===== src/rtl/pc_fetch_ram.sv =====
// PC-driven fetch/store engine over a single-port synchronous RAM.
// A fetch takes READ (RAM access) then LATCH (capture word, advance PC); stores go through WRITE.
//
// state   | meaning
// --------+---------------------------------------------------------------
// S_IDLE  | waiting; accepts load_pc, wr_en, step edge or run
// S_READ  | RAM addressed with pc, read data registered at end of cycle
// S_LATCH | RAM word captured into q, q_valid pulsed, pc advanced/loaded
// S_WRITE | wr_data stored at mem[pc] and mirrored onto q
module pc_fetch_ram #(
  parameter int ADDR_W = 8,
  parameter int DATA_W = 8,
  parameter int DEPTH  = 2**ADDR_W
) (
  input  logic              clk,
  input  logic              reset,
  input  logic              load_pc,
  input  logic [ADDR_W-1:0] ld_addr,
  input  logic              step,
  input  logic              run,
  input  logic              wr_en,
  input  logic [DATA_W-1:0] wr_data,
  output logic [ADDR_W-1:0] pc,
  output logic [DATA_W-1:0] q,
  output logic              q_valid,
  output logic              busy,
  output logic              wrap
);

  typedef enum logic [1:0] {
    S_IDLE  = 2'd0,
    S_READ  = 2'd1,
    S_LATCH = 2'd2,
    S_WRITE = 2'd3
  } state_t;

  // One extra bit so DEPTH == 2**ADDR_W is representable in the legality compare.
  localparam logic [ADDR_W:0]   DEPTH_X = (ADDR_W+1)'(DEPTH);
  localparam logic [ADDR_W-1:0] LAST_PC = ADDR_W'(DEPTH - 1);

  state_t state, state_nxt;

  logic [DATA_W-1:0] mem [DEPTH];
  logic [DATA_W-1:0] rd_data;

  logic              step_q;
  logic              step_rise;
  logic              ld_ok;
  logic              pc_last;
  logic [ADDR_W-1:0] pc_inc;

  logic pc_ld;
  logic pc_adv;
  logic wrap_clr;
  logic q_cap;
  logic q_wr;
  logic mem_we;
  logic rd_en;

  assign step_rise = step & ~step_q;
  assign ld_ok     = ({1'b0, ld_addr} < DEPTH_X);
  assign pc_last   = (pc == LAST_PC);
  assign pc_inc    = pc_last ? '0 : pc + ADDR_W'(1);

  always_ff @(posedge clk) begin
    if (reset) begin
      state <= S_IDLE;
    end else begin
      state <= state_nxt;
    end
  end

  always_comb begin
    state_nxt = state;
    case (state)
      S_IDLE: begin
        if (load_pc) begin
          state_nxt = S_IDLE;
        end else if (wr_en) begin
          state_nxt = S_WRITE;
        end else if (step_rise || run) begin
          state_nxt = S_READ;
        end
      end
      S_READ:  state_nxt = S_LATCH;
      S_LATCH: begin
        if (load_pc && ld_ok) begin
          state_nxt = S_IDLE;
        end else if (run) begin
          state_nxt = S_READ;
        end else begin
          state_nxt = S_IDLE;
        end
      end
      S_WRITE: state_nxt = S_IDLE;
      default: state_nxt = S_IDLE;
    endcase
  end

  always_comb begin
    pc_ld    = 1'b0;
    pc_adv   = 1'b0;
    wrap_clr = 1'b0;
    q_cap    = 1'b0;
    q_wr     = 1'b0;
    mem_we   = 1'b0;
    rd_en    = 1'b0;
    case (state)
      S_IDLE: begin
        if (load_pc && ld_ok) begin
          pc_ld    = 1'b1;
          wrap_clr = 1'b1;
        end
      end
      S_READ: rd_en = 1'b1;
      S_LATCH: begin
        q_cap = 1'b1;
        if (load_pc && ld_ok) begin
          pc_ld = 1'b1;
        end else begin
          pc_adv = 1'b1;
        end
      end
      S_WRITE: begin
        mem_we = 1'b1;
        q_wr   = 1'b1;
      end
      default: ;
    endcase
  end

  assign busy = (state != S_IDLE);

  // Write is suppressed under reset so an aborted WRITE leaves the old word intact.
  always_ff @(posedge clk) begin
    if (mem_we && !reset) begin
      mem[pc] <= wr_data;
    end
    if (rd_en) begin
      rd_data <= mem[pc];
    end
  end

  always_ff @(posedge clk) begin
    if (reset) begin
      pc      <= '0;
      q       <= '0;
      q_valid <= 1'b0;
      wrap    <= 1'b0;
      step_q  <= 1'b1;
    end else begin
      step_q  <= step;
      q_valid <= q_cap;
      if (pc_ld) begin
        pc <= ld_addr;
      end else if (pc_adv) begin
        pc <= pc_inc;
      end
      if (wrap_clr) begin
        wrap <= 1'b0;
      end else if (pc_adv && pc_last) begin
        wrap <= 1'b1;
      end
      if (q_cap) begin
        q <= rd_data;
      end else if (q_wr) begin
        q <= wr_data;
      end
    end
  end

endmodule


===== config.mk =====
export PLATFORM = ihp-sg13g2
export DESIGN_NAME = pc_fetch_ram
export DESIGN_NICKNAME = d
export VERILOG_FILES = /design/src/rtl/pc_fetch_ram.sv
export SDC_FILE = /design/constraint.sdc
export NUM_CORES = 2
export LEC_CHECK = 0
export ABC_AREA = 1
export BUFFER_PORTS_ARGS = -buffer_cell sg13g2_buf_1
export CORE_ASPECT_RATIO = 0.5
export CORE_MARGIN = 25
export CORE_UTILIZATION = 38
export CTS_BUF_LIST = sg13g2_buf_8
export CTS_CLUSTER_SIZE = 8
export DETAILED_ROUTE_END_ITERATION = 8
export GPL_TIMING_DRIVEN = 0
export PLACE_DENSITY_LB_ADDON = 0.05
export SYNTH_ARGS = -nofsm -noshare
export SYNTH_HDL_FRONTEND = slang
export SYNTH_SLANG_ARGS = --single-unit

===== constraint.sdc =====
create_clock -name clk -period 2.64 [get_ports clk]
set_input_delay 0.528 -clock clk [delete_from_list [all_inputs] [get_ports clk]]
set_output_delay 0.528 -clock clk [all_outputs]
set_load 0.1 [all_outputs]

==> summary.txt <==
Floorplanning
  – Placement Rows: 133
  – Chip Height: 555 um
  – Area of the die: 0.588 sq mm
  – Starting Density: 0.382
  – Number of I/O pins: 41
  – Core Footprint: 0.507 sq mm
  – Die Wd: 1060 um
  – Tap cell count: 0

Synthesis
  – Seq/Total Area, Yosys: 0.525
  – Synthesized netlist cell count: 12167
  – Summed instance area of the synthesized netlist: 0.194 sq mm
  – Ranking of synthesized cells by instance count: 4179 x nand2_1, 2384 x o21ai_1, 2077 x dfrbpq_1, 962 x nor2_1, 407 x buf_4
  – Distinct cells, synth: 30
  – Top FF cell, synth: dfrbpq_1
  – Most instantiated library cell after synthesis: nand2_1
  – Area fraction of the dominant cell type after synthesis: 0.525
  – Seq cells post-synth: 2077
  – Library cell occupying the most area in the post-synthesis netlist: dfrbpq_1
  – Biggest area contributors in the synthesized netlist: dfrbpq_1 52%, nand2_1 16%, o21ai_1 11%, buf_8 4.3%, nor2_1 3.6%
  – Post-synthesis area per instance: 15.9 sq um
  – Synthesis warning total: 1

Place
  – Instance area at placement: 0.215 sq mm
  – Placer congestion estimate: 0.576
  – Number of cells in the design after placement: 15092
  – Placed wire-length estimate after detailed placement: 751000 um
  – Worst setup timing slack at the placement stage: -2.79 ns
  – Quantity of I/O buffers inserted on ports: 38

Worst setup path
  – Crit path max fanout: 8
  – Register-to-register setup slack: -0.44 ns
  – Crit path cell chain: buf_16 > buf_16 > nor2_2 > buf_8 > buf_1 > buf_16 > buf_8 > buf_4 > nand2_1 > nand2_1 > nor2_2 > nor2_1 > nor2_2 > nand2_2 > nand2_1 > nand2_1 > nor2_2 > nand3_1 > nor2b_2 > nor2_2
  – Type of element launching the critical path: flop
  – Kind of capture point of the worst setup path: flop
  – Max stage delay cell, worst path: nand3_1
  – Worst endpoint data arrival time: 3.51 ns
  – Worst path most repeated cell: nor2_2
  – Worst stage delay on the critical path: 0.45 ns
  – Critical Setup Path Class: reg2reg
  – Req. time, crit path: 3.07 ns

Drt
  – Via count: 103323
  – Drt first pass iters: 6
  – Initial DRC count: 13023
  – Post-detailed-route via-to-cell ratio: 6.58
  – Post-detailed-routing wire length: 952000 um
  – Average wire per cell in the routed design: 60.7 um
  – Number of nets still failing antenna checks after routing: 0
  – DRC violation count after routing: 0

Job
  – # Max-Cap Violations: 0

STA
  – Fmax: 324 MHz
  – Pins over their fanout limit: 45
  – Total count of hold-check failures in the final report: 0
  – Setup-violating endpoint count in the final report: 39
  – Slew at the pin closest to its max-slew limit: 1.13 ns
  – Clock period minus final worst setup slack: 3.08 ns
  – Worst setup slack after layout: -0.443 ns
  – Final hold slack: 0.185 ns
  – Final number of max-transition violations: 0
  – RSZ-0062 raised after global routing: true
  – Clock tree skew after final layout: 0.0252 ns
  – Worst max-slew margin expressed relative to the limit: 0.548
  – Final period util: 1.17

Finish
  – Synthesis-to-finish area growth: 18.6%
  – Final design utilization: 0.453
  – Final net count: 15537
  – Filler-free cell count of the finished design: 15701
  – Total non-filler cell area in the finished layout: 0.230 sq mm
  – Share of cells above drive strength 1: 0.157

Status
  – Status: finished, violations left
  – Failing checks: fanout limit, setup timing

Power and ir drop
  – Net switching share of the total power: 0.226
  – Power dissipated by switching net loads: 16.0 mW
  – LEAKAGE: 18500 nW
  – Share of total power in sequential cells: 0.606
  – Clock network fraction of total power: 0.278
  – Worst VDD drop: 31.1 mV
  – Logic gate share of total power: 0.117
  – Pwr Density: 307 mW/mm^2
  – Cell Int Power: 54.6 mW

Global route
  – Number of antenna violations at the first check in global routing: 87
  – Global-route usage over all layers: 0.199
  – Number of global-route vias before repair: 90956
  – First-pass GRT wire length: 1160000 um
  – Overall overflow remaining after global route: 0
  – Pin count of the biggest net entering global routing: 9

Clocking
  – Htree depth: 6
  – TritonCTS clock tree: done
  – Skew-Pair Late Insertion Delay: 0.55 ns
  – Total number of clock tree sinks: 2077
  – Maximum buffer depth of the clock tree: 4
  – Clk slew on worst S/H paths: 0.04 ns
  – Library cell used as clock root buffer: buf_8
  – CTS buffer count: 333

Worst hold path
  – Worst hold path class: in2reg
[final cells by class]
class | instances | area [sq um]
Fill cell | 31021 | 278000
Inverter | 372 | 2170
Tie cell | 2077 | 15100
Multi-Input combinational cell | 8565 | 70600
Clock buffer | 361 | 8510
Buffer | 1151 | 20600
Antenna cell | 158 | 860
Sequential cell | 2077 | 102000
Clock inverter | 2 | 12.7
Timing Repair Buffer | 938 | 10300
[power by group through the flow]
stage / Combinational [mW] / Clock, mW / Sequential (mW)
floorplan: 2.31 / 0 / 43.3
global placement: 6.23 / 0 / 43.2
detailed placement: 7.23 / 0 / 43.2
CTS: 7.59 / 19.0 / 42.8
global route: 8.08 / 20.2 / 42.7
finish: 8.24 / 19.6 / 42.8
[worst max-delay path, delay by kind of cell, from the launching register on]
| family | cells | cell delay (ns) |
|---|---|---|
| buffers and inverters | 7 | 0.90 |
| DFF | 1 | 0.29 |
| and+or+nand+nor | 13 | 1.77 |
[through the flow]
step | setup TNS (ns) | power (mW)
2_1_floorplan | 0 | 45.6
3_3_place_gp | -4.44 | 49.5
6_report | -2.98 | 70.6
4_1_cts | -0.868 | 69.4
3_5_place_dp | -1940.31 | 50.5
5_1_grt | -0.824 | 71.1
[path summary, 6_finish.rpt]
kind	startpoint	endpoint	depth (start not counted)
setup reg to reg	pc[1]	rd_data[6]	20
hold / removal	wr_data[4]	q[4]	3
setup / recovery	pc[1]	rd_data[6]	20
hold reg to reg	mem[124][0]	mem[124][0]	2
[placed cells by master, fill, tap and decap left out, types with 152 or more instances in the layout]
cell type  synthesis  final
nand2_2          285    393
dfrbpq_1        2077   2075
nand3_1          174    174
o21ai_1         2384   2384
buf_8            352    794
inv_1            351    351
buf_4            407    510
a22oi_1          152    152
tiehi              1   2077
nor2_1           962    910
nor2_2           271    323
buf_2             84    223
buf_1            222    787
nand2_1         4179   4071
antennanp          0    158
[layer usage]
layer   up-vias  track usage  wire length (um)
Metal1    45378            -                 -
Metal2    49400        0.365            340000
Metal3     7161        0.370            470000
Metal4     1384       0.0307             92400
Metal5        -       0.0290             49500
[cells by family (layout without fill, tap and decap cells)]
| logic type | Yosys count | after routing | synth area share |
|---|---|---|---|
| AO/OA/AOI/OAI | 2638 | 2638 | 0.125 |
| buffers and inverters | 1524 | 2824 | 0.114 |
| flip-flops | 2077 | 2077 | 0.525 |
| other | 1 | 2235 | 0.0000374 |
| AND/OR/NAND/NOR | 5927 | 5927 | 0.235 |
[what timing repair did]
item                                    4_1_cts  5_1_grt
setup buffers                                49       46
endpoints found under the setup margin     1950      403
resized for setup                           613      272
pin swaps                                    66      103
hold endpoints to repair                      0        4
hold buffers                                  0        4
[flip-flops by register name, indices dropped and copies added (netlist names)]
register,flops
step_q,1
q_valid,1
state,2
rd_data,8
pc,8
wrap,1
q,8
mem,2048
Note: power is estimated with default switching activity, not from simulation.
